**config.mk**
```make
export PLATFORM = asap7
export DESIGN_NAME = sig_pair_feeder
export DESIGN_NICKNAME = d
export VERILOG_FILES = /design/src/rtl/sig_pkg.sv /design/src/rtl/beat_pos_counter.sv /design/src/rtl/sig_pair_feeder.sv
export SDC_FILE = /design/constraint.sdc
export NUM_CORES = 1
export LEC_CHECK = 0
export BUFFER_PORTS_ARGS = -buffer_cell BUFx2_ASAP7_75t_R
export CAP_MARGIN = 20
export CORE_MARGIN = 0.75
export CORE_UTILIZATION = 40
export CORNER = BC
export DETAILED_ROUTE_END_ITERATION = 10
export PLACE_DENSITY_LB_ADDON = 0.3
export SETUP_SLACK_MARGIN = 10.0
export SLEW_MARGIN = 20
export SYNTH_ARGS = -nofsm -noshare
export SYNTH_HDL_FRONTEND = slang
export SYNTH_SLANG_ARGS = --single-unit
```
**constraint.sdc**
```tcl
# times in ps, capacitances in fF
create_clock -name clk -period 260 [get_ports clk]
set_clock_uncertainty 5 [all_clocks]
set_input_delay 52 -clock clk [delete_from_list [all_inputs] [get_ports clk]]
set_output_delay 52 -clock clk [all_outputs]
set_load 5 [all_outputs]
```
**src/rtl/sig_pkg.sv**
```systemverilog
// Shared definitions for the sigma/covariance front end and statistic blocks.
// Provides the sequencer state enum and the frame-geometry helper functions.
package sig_pkg;

    typedef enum logic [2:0] {
        IDLE   = 3'd0,
        RST    = 3'd1,
        STREAM = 3'd2,
        FLUSH  = 3'd3,
        DONE   = 3'd4
    } state_t;

    // Beats making up one image row.
    function automatic int unsigned beats_per_row(input int unsigned pixels_per_beat,
                                                  input int unsigned image_dim);
        return image_dim / pixels_per_beat;
    endfunction

    // Beats making up one square frame.
    function automatic int unsigned frame_beats(input int unsigned pixels_per_beat,
                                                input int unsigned image_dim);
        return image_dim * beats_per_row(pixels_per_beat, image_dim);
    endfunction

    // Zero beats injected after a frame to drain the window.
    function automatic int unsigned flush_beats(input int unsigned flush_rows,
                                                input int unsigned pixels_per_beat,
                                                input int unsigned image_dim);
        return flush_rows * beats_per_row(pixels_per_beat, image_dim);
    endfunction

    // Counter width able to hold 0..n-1, never narrower than one bit.
    function automatic int unsigned cnt_width(input int unsigned n);
        return (n > 1) ? $clog2(n) : 1;
    endfunction

endpackage

```
**src/rtl/beat_pos_counter.sv**
```systemverilog
// Column/row beat position counter for one frame.
// Ports:
//   clk, aresetn : clock and synchronous active-low reset
//   clear        : synchronous return to position (0,0)
//   enable       : advance one beat (col wraps into row)
//   last         : current position is the final beat of the frame
module beat_pos_counter
    import sig_pkg::*;
#(
    parameter int unsigned COLS = 2,
    parameter int unsigned ROWS = 32
) (
    input  logic clk,
    input  logic aresetn,
    input  logic clear,
    input  logic enable,
    output logic last
);

    localparam int unsigned CW = cnt_width(COLS);
    localparam int unsigned RW = cnt_width(ROWS);

    logic [CW-1:0] col;
    logic [RW-1:0] row;
    logic          col_end;
    logic          row_end;

    assign col_end = (col == CW'(COLS - 1));
    assign row_end = (row == RW'(ROWS - 1));
    assign last    = col_end && row_end;

    // Position advance; the row wraps too so the counter is ready for the next frame.
    always_ff @(posedge clk) begin
        if (!aresetn || clear) begin
            col <= '0;
            row <= '0;
        end else if (enable) begin
            if (col_end) begin
                col <= '0;
                row <= row_end ? '0 : row + RW'(1);
            end else begin
                col <= col + CW'(1);
            end
        end
    end

endmodule

```
**src/rtl/sig_pair_feeder.sv**
```systemverilog
// Merges the X and Y beat streams into lock-step pairs for the statistic
// pipeline, framing each image with a pipeline reset and trailing zero rows.
// Ports:
//   clk, aresetn                    : clock, synchronous active-low reset
//   x_t*/y_t*                       : valid/ready beat streams (X and Y images)
//   hold                            : downstream backpressure
//   out_x, out_y                    : beat pair to the pipeline
//   out_stall, out_aresetn          : pipeline advance gate and reset
//   out_valid                       : advancing beat carries image data
//   busy, frame_done, framing_err   : status
module sig_pair_feeder
    import sig_pkg::*;
#(
    parameter int unsigned PIXELS_PER_BEAT = 16,
    parameter int unsigned IMAGE_DIM       = 512,
    parameter int unsigned DATA_WIDTH      = 8 * PIXELS_PER_BEAT,
    parameter int unsigned RST_CYCLES      = 2,
    parameter int unsigned FLUSH_ROWS      = 5
) (
    input  logic                  clk,
    input  logic                  aresetn,
    input  logic [DATA_WIDTH-1:0] x_tdata,
    input  logic                  x_tvalid,
    input  logic                  x_tlast,
    output logic                  x_tready,
    input  logic [DATA_WIDTH-1:0] y_tdata,
    input  logic                  y_tvalid,
    input  logic                  y_tlast,
    output logic                  y_tready,
    input  logic                  hold,
    output logic [DATA_WIDTH-1:0] out_x,
    output logic [DATA_WIDTH-1:0] out_y,
    output logic                  out_stall,
    output logic                  out_aresetn,
    output logic                  out_valid,
    output logic                  busy,
    output logic                  frame_done,
    output logic                  framing_err
);

    localparam int unsigned BEATS_PER_ROW = beats_per_row(PIXELS_PER_BEAT, IMAGE_DIM);
    localparam int unsigned FLUSH_BEATS   = flush_beats(FLUSH_ROWS, PIXELS_PER_BEAT, IMAGE_DIM);
    localparam int unsigned RCW           = cnt_width(RST_CYCLES);
    localparam int unsigned FCW           = cnt_width(FLUSH_BEATS);

    state_t          state;
    state_t          state_nxt;
    logic [RCW-1:0]  rst_cnt;
    logic [FCW-1:0]  flush_cnt;
    logic            pos_last;
    logic            fire;
    logic            flush_fire;
    logic            rst_done;
    logic            flush_last;

    logic [DATA_WIDTH-1:0] out_x_d;
    logic [DATA_WIDTH-1:0] out_y_d;
    logic                  out_stall_d;
    logic                  out_aresetn_d;
    logic                  out_valid_d;
    logic                  frame_done_d;
    logic                  framing_err_d;

    // A pair is consumed only when both sides offer a beat; gated by reset so
    // a beat presented in a reset cycle is never lost.
    assign fire       = aresetn && (state == STREAM) && x_tvalid && y_tvalid && !hold;
    assign flush_fire = (state == FLUSH) && !hold;
    assign x_tready   = fire;
    assign y_tready   = fire;
    assign rst_done   = (rst_cnt == RCW'(RST_CYCLES - 1));
    assign flush_last = (flush_cnt == FCW'(FLUSH_BEATS - 1));

    // Image beat position within the frame.
    beat_pos_counter #(
        .COLS (BEATS_PER_ROW),
        .ROWS (IMAGE_DIM)
    ) u_pos (
        .clk     (clk),
        .aresetn (aresetn),
        .clear   (state == RST),
        .enable  (fire),
        .last    (pos_last)
    );

    // State register.
    always_ff @(posedge clk) begin
        if (!aresetn) begin
            state <= IDLE;
        end else begin
            state <= state_nxt;
        end
    end

    // Next-state logic.
    always_comb begin
        state_nxt = state;
        unique case (state)
            IDLE:    if (x_tvalid && y_tvalid) state_nxt = RST;
            RST:     if (rst_done) state_nxt = STREAM;
            STREAM:  if (fire && pos_last) state_nxt = FLUSH;
            FLUSH:   if (flush_fire && flush_last) state_nxt = DONE;
            DONE:    state_nxt = IDLE;
            default: state_nxt = IDLE;
        endcase
    end

    // Reset-pulse and flush-beat counters.
    always_ff @(posedge clk) begin
        if (!aresetn || (state != RST)) begin
            rst_cnt <= '0;
        end else begin
            rst_cnt <= rst_cnt + RCW'(1);
        end
    end

    always_ff @(posedge clk) begin
        if (!aresetn || (state == RST)) begin
            flush_cnt <= '0;
        end else if (flush_fire) begin
            flush_cnt <= flush_cnt + FCW'(1);
        end
    end

    // Output next values; any non-advancing cycle stalls and holds data.
    always_comb begin
        out_x_d       = out_x;
        out_y_d       = out_y;
        out_stall_d   = 1'b1;
        out_aresetn_d = out_aresetn;
        out_valid_d   = 1'b0;
        frame_done_d  = 1'b0;
        framing_err_d = framing_err;
        unique case (state)
            RST: begin
                out_stall_d   = 1'b0;
                out_aresetn_d = 1'b0;
                out_x_d       = '0;
                out_y_d       = '0;
            end
            STREAM: begin
                if (fire) begin
                    out_stall_d   = 1'b0;
                    out_aresetn_d = 1'b1;
                    out_valid_d   = 1'b1;
                    out_x_d       = x_tdata;
                    out_y_d       = y_tdata;
                    // tlast must mark exactly the counter-defined final beat.
                    if ((x_tlast != pos_last) || (y_tlast != pos_last)) begin
                        framing_err_d = 1'b1;
                    end
                end
            end
            FLUSH: begin
                if (flush_fire) begin
                    out_stall_d = 1'b0;
                    out_x_d     = '0;
                    out_y_d     = '0;
                end
            end
            DONE:    frame_done_d = 1'b1;
            default: ;
        endcase
    end

    // Output registers.
    always_ff @(posedge clk) begin
        if (!aresetn) begin
            out_x       <= '0;
            out_y       <= '0;
            out_stall   <= 1'b1;
            out_aresetn <= 1'b0;
            out_valid   <= 1'b0;
            busy        <= 1'b0;
            frame_done  <= 1'b0;
            framing_err <= 1'b0;
        end else begin
            out_x       <= out_x_d;
            out_y       <= out_y_d;
            out_stall   <= out_stall_d;
            out_aresetn <= out_aresetn_d;
            out_valid   <= out_valid_d;
            busy        <= (state != IDLE);
            frame_done  <= frame_done_d;
            framing_err <= framing_err_d;
        end
    end

endmodule

```
======== Word-level counts from Yosys, hierarchy flattened ========
Index checks and enable logic that the tools add are counted.
operators by class
  equality and inequality tests ........... 16
  multiplexer cells ....................... 19
  reductions and logical operators ........ 24
  bitwise gates (word level) .............. 0
  multipliers ............................. 0
  add/subtract/negate cells ............... 4
  shifts and indexed selects .............. 0
  div/mod/pow operators ................... 0
  $lt $le $gt $ge ......................... 0
operators with widths
  operator                                        count
  case mux 128 bit (3 select lines)               2
  2-to-1 mux 128 bit                              3
  2-to-1 mux 3 bit                                4
  case mux 3 bit (4 select lines)                 1
  adder 9 x 1 -> 9 bit (second input constant)    1
  == test 9 bit (second input constant)           1
  logical AND 1 bit                               9
  2-to-1 mux 9 bit                                1
  adder 8 x 1 -> 8 bit (second input constant)    1
  == test 8 bit (second input constant)           1
  != test 2 bit (second input constant)           4
  == test 3 x 2 -> 1 bit (second input constant)  2
  AND reduction 2 bit                             3
  AND reduction 3 bit                             2
  nonzero test 3 bit                              2
  adder 5 x 1 -> 5 bit (second input constant)    1
  == test 5 bit (second input constant)           1
  2-to-1 mux 1 bit                                5
  2-to-1 mux 5 bit                                1
  != test 2 x 1 -> 1 bit (second input constant)  2
  AND reduction 4 bit                             1
  == test 3 x 1 -> 1 bit (second input constant)  1
  == test 3 bit (second input constant)           1
  zero test 3 bit                                 1
  8 further kinds                                 12
word-level totals
  bits in latches ......................... 0
  register bits ........................... 288
  memory bits (read-only) ................. 0
  RAM bits ................................ 0
  memories ................................ 0
  word-level logic and storage cells ...... 76
  output and inout port bits .............. 264
  input port bits ......................... 263

======== Longest topological paths before layout ========
Gate-level depths: netlist of run 1.
  word-level depth ........................ 8
  gate-level depth with buffers ........... 7

======== By module ========
From an unflattened synthesis of run 1, not the netlist that was laid out.
unflattened totals
  cells, all modules ...................... 1015
  area, all modules ....................... 144.007 sq um
modules (own cells, without submodules)
  module            area an instance (sq um)  times used  cells each
  sig_pair_feeder   134.675                   1           949
  beat_pos_counter  9.331                     1           66

======== Worst setup path after synthesis of run 1 ========
OpenSTA, ideal clock, no wires.
  kind .................................... reg-to-output
  start ................................... reg state[2]
  end ..................................... out y_tready
  stages on the path, launching flop included .. 6
  path slack .............................. 27.5 ps
  path buffers ............................ 2
  arrival ................................. 175.5 ps
  path through ............................ DFFHQNx1 NAND2x2 OR5x2 INVx3 BUFx2 BUFx2
on the way
  cells in the longest elaborated chain, start to end .. 5
RTL lines
  what                             RTL line               RTL
  from (decl)                      sig_pair_feeder.sv:46  state_t state;
  from (signal assigned)           sig_pair_feeder.sv:90  state <= state_nxt;
  == test 3 x 2 -> 1 bit           sig_pair_feeder.sv:66  assign fire = aresetn && (state == STREAM) && x_tvalid && y_tvalid && !hold;
  logical AND 1 bit (4 in series)  sig_pair_feeder.sv:66
  to (decl)                        sig_pair_feeder.sv:29  output logic y_tready,
Every way passes these cells.

======== Worst setup path in the final report of run 1 ========
Ends and elaborated chain as after synthesis.

==> flow_summary.yaml, run 1 <==
run_status:
  status: "finished clean"
grt:
  globalRoute.busiestLayer: "M2"
  grt_overflow_total: 0
  number_of_global_route_vias_before_repair: 12830
  pin_count_of_the_biggest_net_entering_global_routing: 145
  grt_use_total: 0.1184
  grt_use_m3: 0.2386
  globalRoutem2Util: 0.2459
  global_route.usage.m4: 0.04704
  grt_first_pass_wirelength_mm: 6.372
sta:
  timing.final.setup_violations: 0
  layout_worst_path_cycle_share: 0.9521
  setup_tns_ps: 0
  report.final.slew_viol_count: 0
  layout_min_cycle_time_ps: 247.5
  final-hold-violation-count: 0
  max_clock_freq_ghz: 4.040
  worst_slew_margin_rel: 0.2484
  rsz_0062_raised_after_global_routing: "yes"
  hold_ws_ps: 3.961
  worst_slew_pin_tran_ps: 240.5
logic_synthesis:
  synthDominantCellAreaShare: 0.5804
  synthDominantAreaCellType: "DFFHQNx1_ASAP7_75t_R"
  post_synth_inst_count: 1010
  synth_cell_types: 30
  postSynthAreaPerCell_um2: 0.1433
  syn_area_um2: 144.7
  synth_warnings: 1
  ffs_latches_synth: 288
  syn_nets: 1273
  synth-seq-area-share: 0.5804
  post_synth_main_area_contributors: "DFFHQNx1_ASAP7_75t_R 58%, AO32x1_ASAP7_75t_R 21%, INVx1_ASAP7_75t_R 8.3%, BUFx2_ASAP7_75t_R 3.3%, BUFx6f_ASAP7_75t_R 2.3%"
floorplan:
  floorplan.die.width_um: 20.52
  design.core.area_um2: 359.3
  num_io_pins: 527
  start_util: 0.4028
  chipHeight_um: 20.52
  placement_rows: 70
  die_area_um2: 421.0
clocking:
  clock_sinks: 288
  clock_tree.htree_level_count: 2
  numCtsBuffers: 35
  clk_latency_ps: 71
  cts_tree: "built"
  cts_clk_pin_slew_worst_paths_ps: 12
  clock_path_buffers: 3
  clk_root_buffer_cell: "BUFx4_ASAP7_75t_R"
worst_hold_path:
  min_path_type: "in -> reg"
drt:
  wire_per_inst_um: 2.144
  final_antenna_net_count: 0
  wirelength_m2_mm: 1.399
  firstDrtPassIters: 6
  final_wl_mm: 4.689
  post_route_drc_violation_count: 0
  detailedRoute.firstIterationViolations: 433
  num_vias: 14710
  routed-wl-m4_um: 708
  avgViaCountPerCell: 6.727
  wl_m3_mm: 2.231
critical_path:
  critical_path_class: "reg -> out"
  worstPathArrival_ps: 191
  worst-endpoint-required_ps: 203
  timing.critical_path.from_type: "register"
  crit_path_max_fanout: 4
  crit_end_element: "primary output"
power:
  power.density_nw_per_um2: 15200
  power.ir.vdd_worst_mv: 5.666
  post-layout-total-power_mw: 3.474
  power.leakage_nw: 147.2
finish:
  number_of_antenna_cells_inserted: 0
  total_area_of_sequential_cells_um2: 84.01
  fillCellCount: 1512
  multiInputGateArea_um2: 40.31
  area_growth_pct: 57.96
  final_util: 0.6362
  nNetsFinal: 2290
  drive_above_1_share: 0.5706
place:
  detailedPlacementHpwl_mm: 2.862
  gp_congestion: 0.5926
  io_buffer_count: 526
flow_run:
  max_cap_violations: 0
==> layer usage <==
layer,up-vias,part of all wire
M1,5584,-
M7,-,0
M2,7353,0.30
M3,1377,0.48
M6,0,0
M5,0,0.075
M4,398,0.15
==> Yosys cell counts, drive strengths merged <==
cell type,instances
AND4,2
INV,275
OR3,8
AO21,2
OA21,6
AND3,15
OR2,5
AND2,8
NOR2,2
OR5,6
BUF,91
AO32,256
NAND2,13
OA211,4
XOR2,7
DFFHQN,288
AO221,1
OR4,12
AND5,1
AOI211,1
OAI21,7
==> where the power goes <==
part | internal [mW] | leakage (nW) | total [mW] | switching (mW)
sequential | 1.69 | 47.6 | 1.69 | 0.00359
clock | 0.766 | 6.83 | 1.36 | 0.595
combinational | 0.236 | 92.8 | 0.421 | 0.185
total | 2.69 | 147 | 3.47 | 0.783
==> what timing repair did <==
action / 4_1_cts / 5_1_grt
endpoints found under the setup margin: 2 / 2
resized for setup: 11 / 0
hold buffers: 337 / 172
setup buffers: 6 / 1
hold endpoints to repair: 256 / 89
cloned: 2 / 0
pin swaps: 2 / 1
==> placed cells by master, fill, tap and decap left out, types with 5 or more instances in the layout <==
cell,instances
AND2x2_ASAP7_75t_R,7
AND3x1_ASAP7_75t_R,15
AO32x1_ASAP7_75t_R,256
BUFx2_ASAP7_75t_R,1044
BUFx3_ASAP7_75t_R,19
BUFx4_ASAP7_75t_R,5
BUFx6f_ASAP7_75t_R,17
BUFx8_ASAP7_75t_R,30
DFFHQNx1_ASAP7_75t_R,286
INVx1_ASAP7_75t_R,274
NAND2x1_ASAP7_75t_R,12
OA21x2_ASAP7_75t_R,6
OAI21x1_ASAP7_75t_R,7
OR2x2_ASAP7_75t_R,5
OR3x1_ASAP7_75t_R,7
OR4x1_ASAP7_75t_R,11
XOR2x2_ASAP7_75t_R,7
==> per-stage QoR <==
stage | cell area, um^2 | instances | worst slack [ps]
after floorplan | 144.7 | 1010 | 27.48
after global placement | 181.9 | 1611 | 16.18
after detailed placement | 181.9 | 1611 | 13.75
after CTS | 215.6 | 2013 | 6.860
after global routing | 228.6 | 2187 | 5.619
final | 228.6 | 2187 | 12.46
==> worst max-delay path, cell delays in order (launching register included) <==
cell                  delay [ps]
DFFHQNx2_ASAP7_75t_R          45
NAND2x2_ASAP7_75t_R            8
OR5x2_ASAP7_75t_R             40
INVx6_ASAP7_75t_R             10
BUFx6f_ASAP7_75t_R            15
==> layout make-up <==
class | count | share of cell area
clock inverters | 2 | 0.0006379
well taps | 140 | 0.01786
repair buffers | 1069 | 0.3487
flip-flops and latches | 288 | 0.3676
multi-input cells | 356 | 0.1764
repair inverters | 2 | 0.0007655
inverters | 275 | 0.05295
clock buffers | 55 | 0.03515
==> sequential cells by signal (all words and copies together) (netlist names), 3 cells and up <==
| signal | cells |
|---|---|
| state | 3 |
| flush_cnt | 8 |
| u_pos.col | 5 |
| out_y | 128 |
| out_x | 128 |
| u_pos.row | 9 |
==> final timing paths <==
check,slack (ps),cells past startpoint,to,from
max,12,4,y_tready,state[2]$_SDFFE_PN0P_
min,4,3,out_y[9]$_SDFFE_PN0P_,y_tdata[9]
max reg2reg,24,7,u_pos.row[2]$_SDFFE_PP0P_,state[2]$_SDFFE_PN0P_
min reg2reg,39,1,rst_cnt$_SDFF_PP0_,rst_cnt$_SDFF_PP0_
==> cells by family after synthesis <==
| group | Yosys count | share of synthesized area |
|---|---|---|
| buffers and inverters | 366 | 0.1411 |
| AOI/OAI and AO/OA | 277 | 0.2229 |
| DFF | 288 | 0.5804 |
| xor gates and xnor gates | 7 | 0.007759 |
| and+or+nand+nor | 72 | 0.04786 |
Power figures use the tool's default switching activity.
==> run 2: changes to the inputs <==
Settings changed: RECOVER_POWER set to 25.
==> flow_summary.yaml, run 2 (same netlist as run 1, synthesis figures left out) <==
floorplan:
  placement_rows: 70
  chipHeight_um: 20.52
  num_io_pins: 527
  die_area_um2: 421.0
  floorplan.die.width_um: 20.52
  start_util: 0.4028
  design.core.area_um2: 359.3
sta:
  final-hold-violation-count: 0
  report.final.slew_viol_count: 0
  rsz_0062_raised_after_global_routing: "yes"
  timing.final.setup_violations: 0
  max_clock_freq_ghz: 4.035
  layout_min_cycle_time_ps: 247.8
  setup_tns_ps: 0
  layout_worst_path_cycle_share: 0.9531
  worst_slew_pin_tran_ps: 222.5
  worst_slew_margin_rel: 0.3047
drt:
  firstDrtPassIters: 4
  avgViaCountPerCell: 6.778
  final_wl_mm: 4.688
  num_vias: 14820
  wire_per_inst_um: 2.144
  post_route_drc_violation_count: 0
  detailedRoute.firstIterationViolations: 446
  final_antenna_net_count: 0
critical_path:
  r2r.worst_path.cells: 7
  worstPathArrival_ps: 303
  crit_path_max_fanout: 15
  worst-endpoint-required_ps: 315
  timing.critical_path.from_type: "register"
  critical_path_class: "reg -> reg"
  crit_end_element: "register"
power:
  power.ir.vdd_worst_mv: 5.675
  power.density_nw_per_um2: 15210
  power.leakage_nw: 146.6
  post-layout-total-power_mw: 3.473
worst_hold_path:
  min_path_type: "in -> reg"
  hold_depth: 3
clocking:
  cts_clk_pin_slew_worst_paths_ps: 13
  clock_sinks: 288
  clock_path_buffers: 3
  clock_tree.htree_level_count: 2
  numCtsBuffers: 35
  clk_latency_ps: 71
  clk_root_buffer_cell: "BUFx4_ASAP7_75t_R"
  cts_tree: "built"
finish:
  drive_above_1_share: 0.5706
  post_layout_nonfiller_instances: 2187
  nNetsFinal: 2290
  number_of_antenna_cells_inserted: 0
  mostFrequentLayoutCells: "1051 x BUFx2_ASAP7_75t_R, 286 x DFFHQNx1_ASAP7_75t_R, 274 x INVx1_ASAP7_75t_R"
  final_util: 0.6356
  registers_with_the_highest_flip_flop_counts: "out_x: 128 flops, out_y: 128 flops, u_pos.row: 9 flops"
  area_growth_pct: 57.81
  mostFrequentLayoutCell: "BUFx2_ASAP7_75t_R"
grt:
  pin_count_of_the_biggest_net_entering_global_routing: 145
  number_of_global_route_vias_before_repair: 12830
  grt_first_pass_wirelength_mm: 6.372
  grt_use_total: 0.1184
  grt_overflow_total: 0
place:
  gp_congestion: 0.5926
  io_buffer_count: 526
  detailedPlacementHpwl_mm: 2.862
  numPlacedInstances: 1611
run_status:
  status: "finished clean"
flow_run:
  max_cap_violations: 0
run 2: changes by cell type in the layout (fill, tap and decap cells not counted):
cell                delta
BUFx2_ASAP7_75t_R      +7
BUFx3_ASAP7_75t_R      -5
BUFx6f_ASAP7_75t_R     -2
run 2: worst paths after layout:
check                              from                        end  slack [ps]
hold / removal               y_tdata[9]      out_y[9]$_SDFFE_PN0P_           4
hold reg to reg      rst_cnt$_SDFF_PP0_         rst_cnt$_SDFF_PP0_          39
setup reg to reg  state[2]$_SDFFE_PN0P_  u_pos.row[7]$_SDFFE_PP0P_          12
setup / recovery  state[2]$_SDFFE_PN0P_  u_pos.row[7]$_SDFFE_PP0P_          12
run 2: final cells by class:
type / count / area, um^2
Inverter: 275 / 12.10
Timing Repair inverter: 2 / 0.1750
Clock inverter: 2 / 0.1458
Fill cell: 1513 / 130.9
Sequential cell: 288 / 84.01
Multi-Input combinational cell: 356 / 40.31
Timing Repair Buffer: 1069 / 79.48
Clock buffer: 55 / 8.034
Tap cell: 140 / 4.082
run 2: critical path, cell delays in order (launching register included):
cell and delay (ps):
DFFHQNx2_ASAP7_75t_R 45, NAND2x2_ASAP7_75t_R 8, OR5x2_ASAP7_75t_R 40, BUFx2_ASAP7_75t_R 26
BUFx2_ASAP7_75t_R 32, OR5x1_ASAP7_75t_R 39, XOR2x2_ASAP7_75t_R 26, AND2x2_ASAP7_75t_R 14
run 2: per-layer routing:
metal / global-route usage / wire (um)
M2: 0.2459 / 1395
M3: 0.2386 / 2233
M4: 0.04704 / 709
M5: 0.04873 / 348
M6: 0 / 0
M7: 0 / 0
run 2: power breakdown:
part	switching [mW]	internal, mW	total, mW
combinational	0.185	0.234	0.418
clock	0.597	0.766	1.36
sequential	0.00355	1.69	1.69
total	0.785	2.69	3.47
run 2: stage by stage:
stage	worst slack (ps)	hold WS, ps	area, um^2
floorplan	27.48	36.75	144.7
global placement	16.18	38.21	181.9
detailed placement	13.75	38.98	181.9
CTS	6.860	-12.88	215.6
global route	6.231	0.3006	228.3
finish	12.20	3.975	228.3
run 2: timing repair:
item,in CTS,in global routing
gates resized for setup,11,0
setup buffers,6,1
pin swaps,2,1
cloned,2,0
hold buffers,337,172
hold endpoints to repair,256,89
endpoints found under the setup margin,2,2
